[config.mk]
export PLATFORM = asap7
export DESIGN_NAME = vec_memory_bus_fifo
export DESIGN_NICKNAME = d
export VERILOG_FILES = /design/src/rtl/vec_memory_bus_fifo.sv
export SDC_FILE = /design/constraint.sdc
export NUM_CORES = 1
export LEC_CHECK = 0
export BUFFER_PORTS_ARGS = -buffer_cell BUFx3_ASAP7_75t_R
export CELL_PAD_IN_SITES_DETAIL_PLACEMENT = 1
export CELL_PAD_IN_SITES_GLOBAL_PLACEMENT = 1
export CORE_MARGIN = 1
export CORE_UTILIZATION = 35
export CORNER = WC
export DETAILED_ROUTE_END_ITERATION = 8
export GPL_TIMING_DRIVEN = 0
export PLACE_DENSITY_LB_ADDON = 0.1
export SYNTH_ARGS = -nofsm -noshare
export SYNTH_HDL_FRONTEND = slang
export SYNTH_SLANG_ARGS = --single-unit
[constraint.sdc]
# times in ps, capacitances in fF
create_clock -name clk -period 900 [get_ports clk]
set_clock_uncertainty 15 [all_clocks]
set_input_delay 90 -clock clk [delete_from_list [all_inputs] [get_ports clk]]
set_output_delay 90 -clock clk [all_outputs]
set_load 2 [all_outputs]
[src/rtl/vec_memory_bus_fifo.sv]
// vec_memory_bus_fifo: two independent packet FIFOs, one for requests
// (read/write) and one for responses (read_response/write_response).
// Packet layout, MSB first: {type[1:0], source[ID_W-1:0], address, payload}.
// Packets whose type does not belong on a channel are dropped, and they set
// the sticky type_err flag.
// Optional feature: define VEC_MEMORY_BUS_BYPASS_EN to let a packet fall
// through an empty FIFO combinationally. When the macro is undefined there is
// one cycle of latency and no in-to-out combinational path.
module vec_memory_bus_fifo #(
  parameter int DATA_W = 64,
  parameter int ID_W   = 4,
  parameter int DEPTH  = 4,
  localparam int PKT_W = 2 + ID_W + 2 * DATA_W,
  localparam int CW    = $clog2(DEPTH) + 1
) (
  input  logic             clk,
  input  logic             reset,
  input  logic             req_in_valid,
  input  logic [PKT_W-1:0] req_in_pkt,
  output logic             req_in_ready,
  output logic             req_out_valid,
  output logic [PKT_W-1:0] req_out_pkt,
  input  logic             req_out_ready,
  input  logic             rsp_in_valid,
  input  logic [PKT_W-1:0] rsp_in_pkt,
  output logic             rsp_in_ready,
  output logic             rsp_out_valid,
  output logic [PKT_W-1:0] rsp_out_pkt,
  input  logic             rsp_out_ready,
  output logic [CW-1:0]    req_count,
  output logic [CW-1:0]    rsp_count,
  output logic             type_err
);

  localparam int AW = $clog2(DEPTH);

  // Per-channel views of the ports: index 0 is the request side, index 1 is
  // the response side.
  logic             in_valid_w  [2];
  logic [PKT_W-1:0] in_pkt_w    [2];
  logic             in_ready_w  [2];
  logic             out_valid_w [2];
  logic [PKT_W-1:0] out_pkt_w   [2];
  logic             out_ready_w [2];
  logic [CW-1:0]    count_w     [2];
  logic             err_w       [2];

  assign in_valid_w[0]  = req_in_valid;
  assign in_pkt_w[0]    = req_in_pkt;
  assign out_ready_w[0] = req_out_ready;
  assign in_valid_w[1]  = rsp_in_valid;
  assign in_pkt_w[1]    = rsp_in_pkt;
  assign out_ready_w[1] = rsp_out_ready;

  assign req_in_ready  = in_ready_w[0];
  assign req_out_valid = out_valid_w[0];
  assign req_out_pkt   = out_pkt_w[0];
  assign req_count     = count_w[0];
  assign rsp_in_ready  = in_ready_w[1];
  assign rsp_out_valid = out_valid_w[1];
  assign rsp_out_pkt   = out_pkt_w[1];
  assign rsp_count     = count_w[1];
  assign type_err      = err_w[0] | err_w[1];

  genvar gi;
  generate
    for (gi = 0; gi < 2; gi++) begin : g_chan
      // The type MSB selects the channel: it is 0 for read/write and 1 for
      // the two response types.
      localparam logic RSP_SIDE = (gi == 1);

      logic [PKT_W-1:0] mem [DEPTH];
      logic [AW-1:0]    wr_ptr_reg;
      logic [AW-1:0]    rd_ptr_reg;
      logic [CW-1:0]    count_reg;
      logic             err_reg;

      logic legal;
      logic empty;
      logic full;
      logic accept;
      logic push;
      logic pop;
      logic bad;

      assign legal  = (in_pkt_w[gi][PKT_W-1] == RSP_SIDE);
      assign empty  = (count_reg == '0);
      assign full   = (count_reg == CW'(DEPTH));
      assign accept = in_valid_w[gi] && !full;
      assign bad    = accept && !legal;

`ifdef VEC_MEMORY_BUS_BYPASS_EN
      logic bypass;
      // A legal packet offered to an empty FIFO is shown straight away. If the
      // consumer takes it in the same cycle, it is never written to storage.
      assign bypass          = empty && in_valid_w[gi] && legal;
      assign out_valid_w[gi] = !empty || bypass;
      assign out_pkt_w[gi]   = empty ? in_pkt_w[gi] : mem[rd_ptr_reg];
      assign pop             = !empty && out_ready_w[gi];
      assign push            = accept && legal && !(bypass && out_ready_w[gi]);
`else
      assign out_valid_w[gi] = !empty;
      assign out_pkt_w[gi]   = mem[rd_ptr_reg];
      assign pop             = !empty && out_ready_w[gi];
      assign push            = accept && legal;
`endif

      assign in_ready_w[gi] = !full;
      assign count_w[gi]    = count_reg;
      assign err_w[gi]      = err_reg;

      // Write the accepted packet into storage. The storage has no reset
      // because valid data is tracked by the pointers and the count.
      always_ff @(posedge clk) begin
        if (push) begin
          mem[wr_ptr_reg] <= in_pkt_w[gi];
        end
      end

      // Update the pointers, the occupancy and the sticky illegal-type flag.
      // Reset takes priority over any push or pop in the same cycle.
      always_ff @(posedge clk) begin
        if (reset) begin
          wr_ptr_reg <= '0;
          rd_ptr_reg <= '0;
          count_reg  <= '0;
          err_reg    <= 1'b0;
        end else begin
          if (push) begin
            wr_ptr_reg <= wr_ptr_reg + AW'(1);
          end
          if (pop) begin
            rd_ptr_reg <= rd_ptr_reg + AW'(1);
          end
          case ({push, pop})
            2'b10:   count_reg <= count_reg + CW'(1);
            2'b01:   count_reg <= count_reg - CW'(1);
            default: count_reg <= count_reg;
          endcase
          if (bad) begin
            err_reg <= 1'b1;
          end
        end
      end
    end
  endgenerate

endmodule

==> results by group, run 1 <==
Cells and area
  – Fraction of layout cells with a size suffix above 1: 0.390
  – Antenna Cells: 0
  – Cell Count, Final, Fillers Out: 7489
  – Synthesis-to-finish area growth: 18.6%
  – Fillers: approximately 13000
  – Max reg flops: 1072
  – Fin nets: 7294

Routing
  – DR WL/cell: 3.02 um
  – Drt via density: 7.55
  – Final ANT Viol Nets: 0
  – DRT Wirelength: 22600 um
  – DR vias: 56600
  – DR iter-0 viols: 972
  – DRT Pass-1 Iters: 5
  – DR DRC count: 0

Synth
  – Net Count, Synth: just over 6000
  – Register bit total from synthesis: 1092
  – Syn Area/Cell: 0.126 sq um
  – Seq/Total Area, Yosys: 0.431
  – Cells after Synth: 5850
  – Mapped Area: 738 sq um
  – Synth Warn #: 1
  – Netlist cell types: 30

Placed design
  – PortBufs: about 550
  – Placed Instances: 6824
  – Gpl congestion: between 0.5 and 0.6
  – DP HPWL: 15700 um

Worst hold path
  – Hold Crit Start: req_in_pkt[4]
  – Classification of the worst-slack hold path: in2reg
  – Min-Delay Endpoint: g_chan[0].mem[0][4]$_DFFE_PP_
  – Hold path cells: 3

Critical path
  – R2R Setup Slk: 401 ps
  – R2R depth: 6
  – Critical Path RT: roughly 800 ps
  – CP Data Arrival Time: 668 ps
  – FF-to-FF Start: g_chan[1].wr_ptr_reg[1]$_SDFFE_PP0P_
  – CP endpoint kind: output port
  – Crit Path Class: reg2out
  – Critical Path Start Type: flip-flop
  – Worst reg2reg endpoint: g_chan[1].mem[2][100]$_DFFE_PP_
  – Worst-path fanout max: 10

Clock tree
  – Post-CTS Hold Fix Bufs: 547
  – H-tree Lvls: 3
  – Post-CTS Setup Repair Bufs: 0
  – CTS tree: done
  – Clk slew on worst S/H paths: 23 ps
  – CTS resizes: 0
  – Root Driver: BUFx16f
  – # clock sinks: 1092
  – Total CTS buffers: 70
  – Clock Latency Late Sink: 130 ps
  – CTS max path bufs: 3

Timing
  – Unrepaired setup endpoints after global routing: false
  – Worst slew margin: 0.459
  – Final Slew Violations: 0
  – Fmax: approximately 1300 MHz
  – Setup TNS: 0 ps
  – Hold Vio Cnt, Final: 0
  – Slew @ Worst Pin: 173 ps
  – Period utilisation layout: 0.859
  – Min Clock Period, post-route: about 770 ps
  – Final setup violation count: 0

Floorplanning
  – Chip width: about 48 um
  – Total core area: 0.00209 sq mm
  – IO Count: approximately 550
  – Rows: 169
  – Die area: 0.00230 sq mm
  – Die Ht: 47.9 um
  – Starting density of the core: 0.353

Global route
  – Gr usage total: 0.114
  – First-pass GRT wire length: 32500 um
  – Vias in the first global route: ~52000
  – Total grt overflow: 0
  – Largest net degree at the start of global routing: 22

Pwr
  – Maximum vdd drop: roughly 0.0015 V
  – Leak: 11600 nW
  – Cell Pwr Density: 4360 mW/mm^2

Status
  – Status: finished clean

Run
  – Max cap viols: 0
-- worst max-delay path by stage --
stage	from	endpoint	slack (ps)
floorplan	flip-flop	req_out_pkt[100]	455
CTS	flip-flop	req_out_pkt[128]	109
finish	flip-flop	req_out_pkt[127]	127
global route	flip-flop	req_out_pkt[128]	99
detailed placement	flip-flop	req_out_pkt[128]	267
global placement	flip-flop	req_out_pkt[128]	275
-- synth_stat cells --
cell,number,area [sq um]
INVx1,690,30.2
AO21x1,1014,88.7
BUFx6f,38,5.54
OA211x2,274,32.0
AOI211x1,1,0.175
AO32x1,1,0.117
OR4x1,1,0.102
NAND2x1,406,35.5
BUFx3,98,8.57
AND2x4,3,0.437
OR3x1,5,0.437
NAND2x2,6,0.875
DFFHQNx1,1092,318
BUFx2,320,23.3
BUFx12f,33,8.66
OR2x2,5,0.437
BUFx4f,18,2.10
NOR2x1,277,24.2
XOR2x2,2,0.321
OA21x2,138,14.1
NAND3x1,1,0.160
INVx2,1,0.0583
AO21x2,459,46.8
AND3x1,412,36.0
NOR3x1,2,0.321
AOI21x1,402,46.9
AO221x1,1,0.146
AND2x2,145,12.7
OAI21x1,3,0.350
XNOR2x2,2,0.321
-- where the power goes --
group / internal (W) / switching, W
Sequential: 0.00155 / 0.000166
Combinational: 0.000569 / 0.000403
Clock: 0.000696 / 0.000426
-- per-layer routing --
| metal | wire, um | GRT usage | share of wire |
|---|---|---|---|
| M2 | 9980 | 0.283 | 0.44 |
| M3 | 10400 | 0.224 | 0.46 |
| M4 | 1440 | 0.0263 | 0.064 |
| M5 | 804 | 0.0262 | 0.036 |
| M6 | 0 | 0 | 0 |
| M7 | 0 | 0 | 0 |
-- logic make-up (layout without fill, tap and decap cells) --
logic type      after synthesis  in the layout  share of synthesized area
simple gates               1263           1263                      0.151
flops                      1092           1092                      0.431
xor+xnor                      4              4                   0.000869
compound gates             2293           2293                      0.311
buf+inv                    1198           2414                      0.106
-- layout make-up --
| cell class | count | area [sq um] | share of cell area |
|---|---|---|---|
| Inverter | 691 | 30.2 | 0.0346 |
| Multi-Input combinational cell | 3560 | 341 | 0.390 |
| Sequential cell | 1092 | 318 | 0.364 |
| Timing Repair Buffer | 1098 | 88.1 | 0.101 |
| Clock buffer | 104 | 35.6 | 0.0407 |
| Buffer | 507 | 48.2 | 0.0551 |
| Clock inverter | 14 | 1.12 | 0.00128 |
| Tap cell | 423 | 12.3 | 0.0141 |
-- placed cells by master, fill, tap and decap left out, types with 12 or more instances in the layout --
cell type,count
AND2x2,145
AND3x1,412
AO21x1,1014
AO21x2,459
AOI21x1,402
BUFx10,12
BUFx12f,33
BUFx2,873
BUFx24,65
BUFx3,649
BUFx4f,30
BUFx6f,38
DFFHQNx1,1092
INVx1,690
NAND2x1,406
NOR2x1,277
OA211x2,274
OA21x2,138
-- per-stage QoR --
stage | hold slack, ps | setup WS, ps | util | instance area, sq um | total power (W)
2_1_floorplan | 60.9 | 455 | - | 738 | 0.00246
3_3_place_gp | 63.2 | 275 | 0.382 | 799 | 0.00269
3_5_place_dp | 63.6 | 267 | 0.382 | 799 | 0.00270
4_1_cts | 0.000250 | 109 | 0.418 | 875 | 0.00384
5_1_grt | 6.36 | 98.9 | 0.418 | 875 | 0.00394
6_report | 16.1 | 127 | 0.418 | 875 | 0.00382
-- critical path, stage by stage (launching register included) --
cell	delay (ps)
DFFHQNx1	72
BUFx2	69
INVx1	91
BUFx2	84
BUFx2	63
OA211x2	67
AO21x1	45
BUFx3	37
No activity file was read; power rests on OpenSTA's default activity.
==> run 2, diff against run 1 <==
--- a/config.mk
+++ b/config.mk
@@ -13,7 +13,7 @@
 export CORNER = WC
 export DETAILED_ROUTE_END_ITERATION = 8
 export GPL_TIMING_DRIVEN = 0
-export PLACE_DENSITY_LB_ADDON = 0.1
+export PLACE_DENSITY = 0.62
 export SYNTH_ARGS = -nofsm -noshare
 export SYNTH_HDL_FRONTEND = slang
 export SYNTH_SLANG_ARGS = --single-unit
==> run 2 against run 1 <==
Fmax shrank 2.1%. Sequential power is essentially flat. Final cell count grew 0.36%. Critical endpoint is now req_out_pkt[130]. Utilization grew 0.15 points. Routed wire length grew 0.50%. Largest cell class unchanged. Worst setup slack lost 16 ps. Die area is the same. Global-route usage grew 0.071 points. Register-to-register slack lost 6 ps. Power grew 0.74%. Sequential share of layout area shrank 0.13 points.
==> results by group, run 2 (synthesis results as in run 1) <==
Status
  – Status: finished clean

Timing
  – Unrepaired setup endpoints after global routing: false
  – Worst slew margin: 0.452 (-0.00691)
  – Setup TNS: 0 ps (unchanged)
  – Final Slew Violations: 0 (unchanged)
  – Final setup violation count: 0 (unchanged)
  – Period utilisation layout: 0.877 (+0.0180)
  – Fmax: 1270 MHz (-2.1%)
  – Min Clock Period, post-route: 789 ps (+16.2 ps)
  – Hold Vio Cnt, Final: 0 (unchanged)
  – Slew @ Worst Pin: 175 ps (+2.21 ps)
  – Final hold slack: 16.5 ps (+0.382 ps)

Cells and area
  – Fillers: 13200 (-0.038%)
  – Max reg flops: 1072 (unchanged)
  – Most common cell after layout, fill and taps aside: DFFHQNx1
  – Fin nets: 7315 (+0.29%)
  – Synthesis-to-finish area growth: 19.0%
  – Fin util: 0.420 (+0.00145)
  – Fraction of layout cells with a size suffix above 1: 0.393 (+0.00232)
  – Antenna Cells: 0 (unchanged)
  – Most frequent cells in the layout: DFFHQNx1, AO21x1, BUFx2, INVx1, BUFx3

Worst hold path
  – Hold path cells: 4 (+1)
  – Hold Crit Start: rsp_in_pkt[45]
  – Classification of the worst-slack hold path: in2reg
  – Min-Delay Endpoint: g_chan[1].mem[2][45]$_DFFE_PP_

Global route
  – Gr usage total: 0.115 (+0.000714)
  – Vias in the first global route: 53100 (+1.4%)
  – Largest net degree at the start of global routing: 23 (+4.5%)
  – Total grt overflow: 0 (unchanged)
  – Global Route M3 Usage: 0.231 (+0.00734)
  – Busiest grt layer: M2
  – First-pass GRT wire length: 32700 um (+0.68%)
  – M2 usage: 0.276 (-0.00690)
  – M4 Usage GRT: 0.0259 (-0.000361)

Routing
  – DR WL/cell: 3.02 um (+0.14%)
  – DR iter-0 viols: 1170 (+20%)
  – DR vias: 56900 (+0.56%)
  – Drt via density: 7.57 (+0.19%)
  – DRT Pass-1 Iters: 4 (-1)
  – DR DRC count: 0 (unchanged)
  – DRT Wirelength: 22700 um (+0.50%)
  – Final ANT Viol Nets: 0 (unchanged)

Placed design
  – DP HPWL: 15900 um (+1.2%)
  – PortBufs: 551 (unchanged)
  – Gpl congestion: 0.572 (+2.5%)

Run
  – Max cap viols: 0 (unchanged)

Floorplanning
  – IO Count: 553 (unchanged)
  – Total core area: 0.00209 sq mm (unchanged)
  – Die Ht: 47.9 um (unchanged)
  – Chip width: 47.9 um (unchanged)
  – Die area: 0.00230 sq mm (unchanged)
  – Starting density of the core: 0.353 (unchanged)
  – Rows: 169 (unchanged)

Critical path
  – FF-to-FF Start: g_chan[1].wr_ptr_reg[1]$_SDFFE_PP0P_
  – CP endpoint kind: output port
  – Cell mode on critical path: BUFx2
  – Worst reg2reg endpoint: g_chan[1].mem[2][91]$_DFFE_PP_
  – R2R Setup Slk: 395 ps (-6 ps)
  – CP max-delay cell: INVx1
  – Worst-path fanout max: 10 (unchanged)
  – Worst path cell trace: BUFx2 -> INVx1 -> BUFx2 -> BUFx2 -> OA211x2 -> AO21x1 -> BUFx3
  – Slowest stage delay, CP: 93 ps (+2 ps)
  – R2R depth: 6 (unchanged)
  – CP Data Arrival Time: 684 ps (+16 ps)
  – Crit Path Class: reg2out
  – Critical Path Start Type: flip-flop
  – Critical Path RT: 795 ps (about the same)

Clock tree
  – Total CTS buffers: 69 (-1.4%)
  – Root Driver: BUFx16f
  – Clk slew on worst S/H paths: 29 ps (+6 ps)
  – CTS resizes: 0 (unchanged)
  – CTS tree: done
  – Post-CTS Setup Repair Bufs: 0 (unchanged)
  – Clock Latency Late Sink: 134 ps (+4 ps)
  – CTS max path bufs: 3 (unchanged)
  – H-tree Lvls: 3 (unchanged)
  – # clock sinks: 1092 (unchanged)

Pwr
  – Cell Pwr Density: 4380 mW/mm^2 (+0.39%)
  – Total power: 0.00385 W (+0.74%)
  – Leak: 11600 nW (+0.40%)
  – Maximum vdd drop: 0.00208 V (+39%)
run 2: cell count changes in the layout (fill, tap and decap cells not counted), sizes merged:
cell,change
INV,-3
BUF,+29
CKINVDC,+1
run 2: per-layer routing:
| layer | part of all wire | wire, um | vias to the layer above |
|---|---|---|---|
| M7 | 0 | 0 | - |
| M6 | 0.000088 | 2 | 2 |
| M5 | 0.038 | 870 | 6 |
| M4 | 0.070 | 1590 | 542 |
| M3 | 0.47 | 10700 | 2462 |
| M2 | 0.42 | 9600 | 32100 |
| M1 | - | - | 21800 |
run 2: worst max path at each step:
stage	startpoint	to	slack, ps	cells after the start
6_report	flip-flop	req_out_pkt[130]	111	7
5_1_grt	flip-flop	req_out_pkt[128]	75	7
4_1_cts	flip-flop	req_out_pkt[128]	87	7
3_5_place_dp	flip-flop	req_out_pkt[128]	246	7
3_3_place_gp	flip-flop	req_out_pkt[128]	249	7
2_1_floorplan	flip-flop	req_out_pkt[100]	455	6
run 2: power breakdown:
| part | total [W] | internal (W) | switching (W) | leakage, nW |
|---|---|---|---|---|
| logic | 0.000984 | 0.000570 | 0.000407 | 7640 |
| clock network | 0.00115 | 0.000713 | 0.000432 | 829 |
| registers | 0.00172 | 0.00155 | 0.000166 | 3170 |
| total | 0.00385 | 0.00283 | 0.00101 | 11600 |
run 2: critical path: cells and delay by family (launching register included):
kind	cells	cell delay, ps
buffers and inverters	5	351
DFF	1	73
AOI/OAI and AO/OA	2	112
run 2: through the flow:
step           std cells  worst slack (ps)  area, sq um
6_report            7516               111          878
5_1_grt             7516              75.0          878
4_1_cts             7516              86.6          878
3_5_place_dp        6824               246          799
3_3_place_gp        6824               249          799
2_1_floorplan       5850               455          738
run 2: area by class of cell:
type	instances	area (sq um)	share of cell area
tap	423	12.3	0.0140
multi-input combinational	3560	341	0.388
buffer	507	48.2	0.0549
timing repair buffer	1120	89.7	0.102
clock inverter	12	1.57	0.00179
sequential	1092	318	0.363
inverter	691	30.2	0.0344
clock buffer	111	36.6	0.0417
run 2: repair_timing:
item	4_1_cts	5_1_grt
setup endpoints to repair	0	0
endpoints found under the hold margin	1073	0
hold buffers	569	0
==> run 3, diff against run 2 <==
--- a/config.mk
+++ b/config.mk
@@ -5,15 +5,15 @@
 export SDC_FILE = /design/constraint.sdc
 export NUM_CORES = 1
 export LEC_CHECK = 0
-export BUFFER_PORTS_ARGS = -buffer_cell BUFx3_ASAP7_75t_R
 export CELL_PAD_IN_SITES_DETAIL_PLACEMENT = 1
 export CELL_PAD_IN_SITES_GLOBAL_PLACEMENT = 1
 export CORE_MARGIN = 1
 export CORE_UTILIZATION = 35
 export CORNER = WC
 export DETAILED_ROUTE_END_ITERATION = 8
+export DONT_BUFFER_PORTS = 1
 export GPL_TIMING_DRIVEN = 0
-export PLACE_DENSITY = 0.62
+export PLACE_DENSITY = 0.59
 export SYNTH_ARGS = -nofsm -noshare
 export SYNTH_HDL_FRONTEND = slang
 export SYNTH_SLANG_ARGS = --single-unit
==> constraint.sdc (replaced) <==
# times in ps, capacitances in fF
create_clock -name clk -period 900 [get_ports clk]
set_clock_uncertainty 15 [all_clocks]
set_input_delay 90 -clock clk [delete_from_list [all_inputs] [get_ports clk]]
set_output_delay 90 -clock clk [all_outputs]
set_load 5 [all_outputs]
==> run 3 against run 2 <==
Utilization down 1.1 points. Clock power down 3%. Largest cell class unchanged. Worst setup slack better by 5.2 ps. Non-clock buffer count down 188. Via count down 2.0%. Fmax up 0.67%.
==> results by group, run 3 (synthesis results as in run 1) <==
Status
  – Status: finished clean

Cells and area
  – Fraction of layout cells with a size suffix above 1: 0.376 (-0.0171)
  – Fillers: 13200 (-0.32%)
  – Most frequent cells in the layout: BUFx2, DFFHQNx1, AO21x1, INVx1, AO21x2
  – Fin util: 0.408 (-0.0114)
  – Max reg flops: 1072 (unchanged)
  – Antenna Cells: 0 (unchanged)
  – Synthesis-to-finish area growth: 15.8%
  – Post-Layout Inst Area: 854 sq um (-2.7%)
  – Sequential cell area: 318 sq um (unchanged)
  – Multi-input gate area: 341 sq um (unchanged)
  – Most common cell after layout, fill and taps aside: BUFx2
  – Cell Count, Final, Fillers Out: 7322 (-2.6%)
  – Fin nets: 7127 (-2.6%)

Clock tree
  – Clk slew on worst S/H paths: 24 ps (-6 ps)
  – Clock Latency Late Sink: 130 ps (-4 ps)
  – Post-CTS Setup Repair Bufs: 0 (unchanged)
  – # clock sinks: 1092 (unchanged)
  – H-tree Lvls: 3 (unchanged)
  – Total CTS buffers: 69 (unchanged)
  – CTS max path bufs: 3 (unchanged)
  – CTS tree: done
  – Root Driver: BUFx16f

Timing
  – Min Clock Period, post-route: 784 ps (-5.22 ps)
  – Period utilisation layout: 0.871 (-0.00580)
  – Unrepaired setup endpoints after global routing: false
  – Hold Vio Cnt, Final: 0 (unchanged)
  – Worst slew margin: 0.424 (-0.0286)
  – Fmax: 1280 MHz (+0.67%)
  – Setup TNS: 0 ps (unchanged)
  – Slew @ Worst Pin: 184 ps (+9.14 ps)
  – Final Slew Violations: 0 (unchanged)
  – Final hold slack: 16.1 ps (-0.398 ps)
  – Final setup violation count: 0 (unchanged)

Placed design
  – Placed Instances: 6273 (-8.1%)
  – DP Area: 750 sq um (-6.0%)
  – DP HPWL: 15700 um (-1.3%)
  – PortBufs: 0 (-100%)
  – Gpl congestion: 0.562 (-1.7%)

Pwr
  – Sequential power share: 0.445 (about the same)
  – Internal power: 0.00277 W (-2.2%)
  – Combinational fraction of design power: 0.267 (+0.011)
  – Maximum vdd drop: 0.00168 V (-19%)
  – Switching power: 0.00108 W (+7.1%)
  – Switching share of power: 0.279 (+0.0178)
  – Leak: 11100 nW (-4.5%)
  – Cell Pwr Density: 4510 mW/mm^2 (+3.0%)
  – Clock Power Share: 0.288 (-0.010)

Critical path
  – Critical Path RT: 795 ps (about the same)
  – CP max-delay cell: INVx1
  – Cell mode on critical path: BUFx2
  – Top Family by Delay on Critical Path: buffers and inverters
  – Worst path cell trace: BUFx2 -> INVx1 -> BUFx2 -> BUFx2 -> OA211x2 -> AO21x1
  – Buffers and inverters on the worst path: 4 (-1)
  – Critical Path Start Type: flip-flop
  – Slowest stage delay, CP: 102 ps (+8 ps)
  – CP endpoint kind: output port
  – Crit Path Class: reg2out
  – FF-to-FF Start: g_chan[0].wr_ptr_reg[1]$_SDFFE_PP0P_
  – Worst-path fanout max: 10 (unchanged)
  – CP Data Arrival Time: 679 ps (-5 ps)

Floorplanning
  – Rows: 169 (unchanged)
  – Die Ht: 47.9 um (unchanged)
  – IO Count: 553 (unchanged)
  – Die area: 0.00230 sq mm (unchanged)
  – Chip width: 47.9 um (unchanged)
  – Total core area: 0.00209 sq mm (unchanged)
  – Starting density of the core: 0.353 (unchanged)

Routing
  – DRT Wirelength: 22600 um (-0.72%)
  – DR DRC count: 0 (unchanged)
  – Drt via density: 7.62 (+0.63%)
  – DR vias: 55800 (-2.0%)
  – DR WL/cell: 3.08 um (+1.9%)
  – DR iter-0 viols: 890 (-24%)
  – DRT Pass-1 Iters: 4 (unchanged)
  – Final ANT Viol Nets: 0 (unchanged)

Global route
  – Gr usage total: 0.114 (-0.000903)
  – Vias in the first global route: 52500 (-1.1%)
  – Busiest grt layer: M2
  – Global Route M3 Usage: 0.229 (-0.00152)
  – M4 Usage GRT: 0.0361 (+0.0102)
  – Total grt overflow: 0 (unchanged)
  – First-pass GRT wire length: 32500 um (-0.62%)
  – M2 usage: 0.268 (-0.00845)
  – Largest net degree at the start of global routing: 22 (-4.3%)

Worst hold path
  – Hold Crit Start: req_in_pkt[94]
  – Classification of the worst-slack hold path: in2reg

Run
  – Max cap viols: 0 (unchanged)
[run 3: changes by cell type in the layout (fill, tap and decap cells not counted), sizes merged]
cell / delta
BUF: -191
CKINVDC: -1
INV: -2
[run 3: worst register-to-register path: cells and delay by family (launching register included)]
family	cells	stage delay, ps
buffers and inverters	5	284
flip-flops	1	93
AO/OA/AOI/OAI	2	70
AND/OR/NAND/NOR	1	32
[run 3: per-layer routing]
metal,wire [um],part of all wire
M2,9380,0.42
M5,682,0.030
M4,1870,0.083
M6,0,0
M3,10600,0.47
M7,0,0
[run 3: worst paths after layout]
check        slack (ps)  depth (start not counted)                               to
max                 116                          6                 req_out_pkt[130]
min                  16                          3   g_chan[0].mem[1][94]$_DFFE_PP_
max reg2reg         397                          8   g_chan[0].mem[2][65]$_DFFE_PP_
min reg2reg          65                          1  g_chan[1].mem[2][133]$_DFFE_PP_
[run 3: per-stage QoR]
step / worst slack (ps) / power (W)
after floorplan: 440 / 0.00254
after global placement: 272 / 0.00265
after CTS: 108 / 0.00387
after detailed placement: 270 / 0.00266
after global routing: 83.2 / 0.00397
final: 116 / 0.00386
[run 3: power by group through the flow]
stage                     Sequential [W]  Combinational, W  Clock [W]
after CTS                        0.00172           0.00103    0.00112
after global placement           0.00175          0.000896          0
after global routing             0.00173           0.00108    0.00115
final                            0.00172           0.00103    0.00111
after detailed placement         0.00176          0.000902          0
after floorplan                  0.00174          0.000805          0
[run 3: cell type report]
type                    instances  share of cell area
well taps                     423              0.0144
repair buffers                932              0.0795
clock buffers                 108              0.0413
inverters                     691              0.0354
clock inverters                 9            0.000904
flip-flops and latches       1092               0.373
plain buffers                 507              0.0564
multi-input cells            3560               0.399
[run 3: timing repair]
| action | 4_1_cts | 5_1_grt |
|---|---|---|
| hold endpoints to repair | 1075 | 0 |
| hold buffers | 932 | 0 |
| gates resized for setup | 0 | 0 |
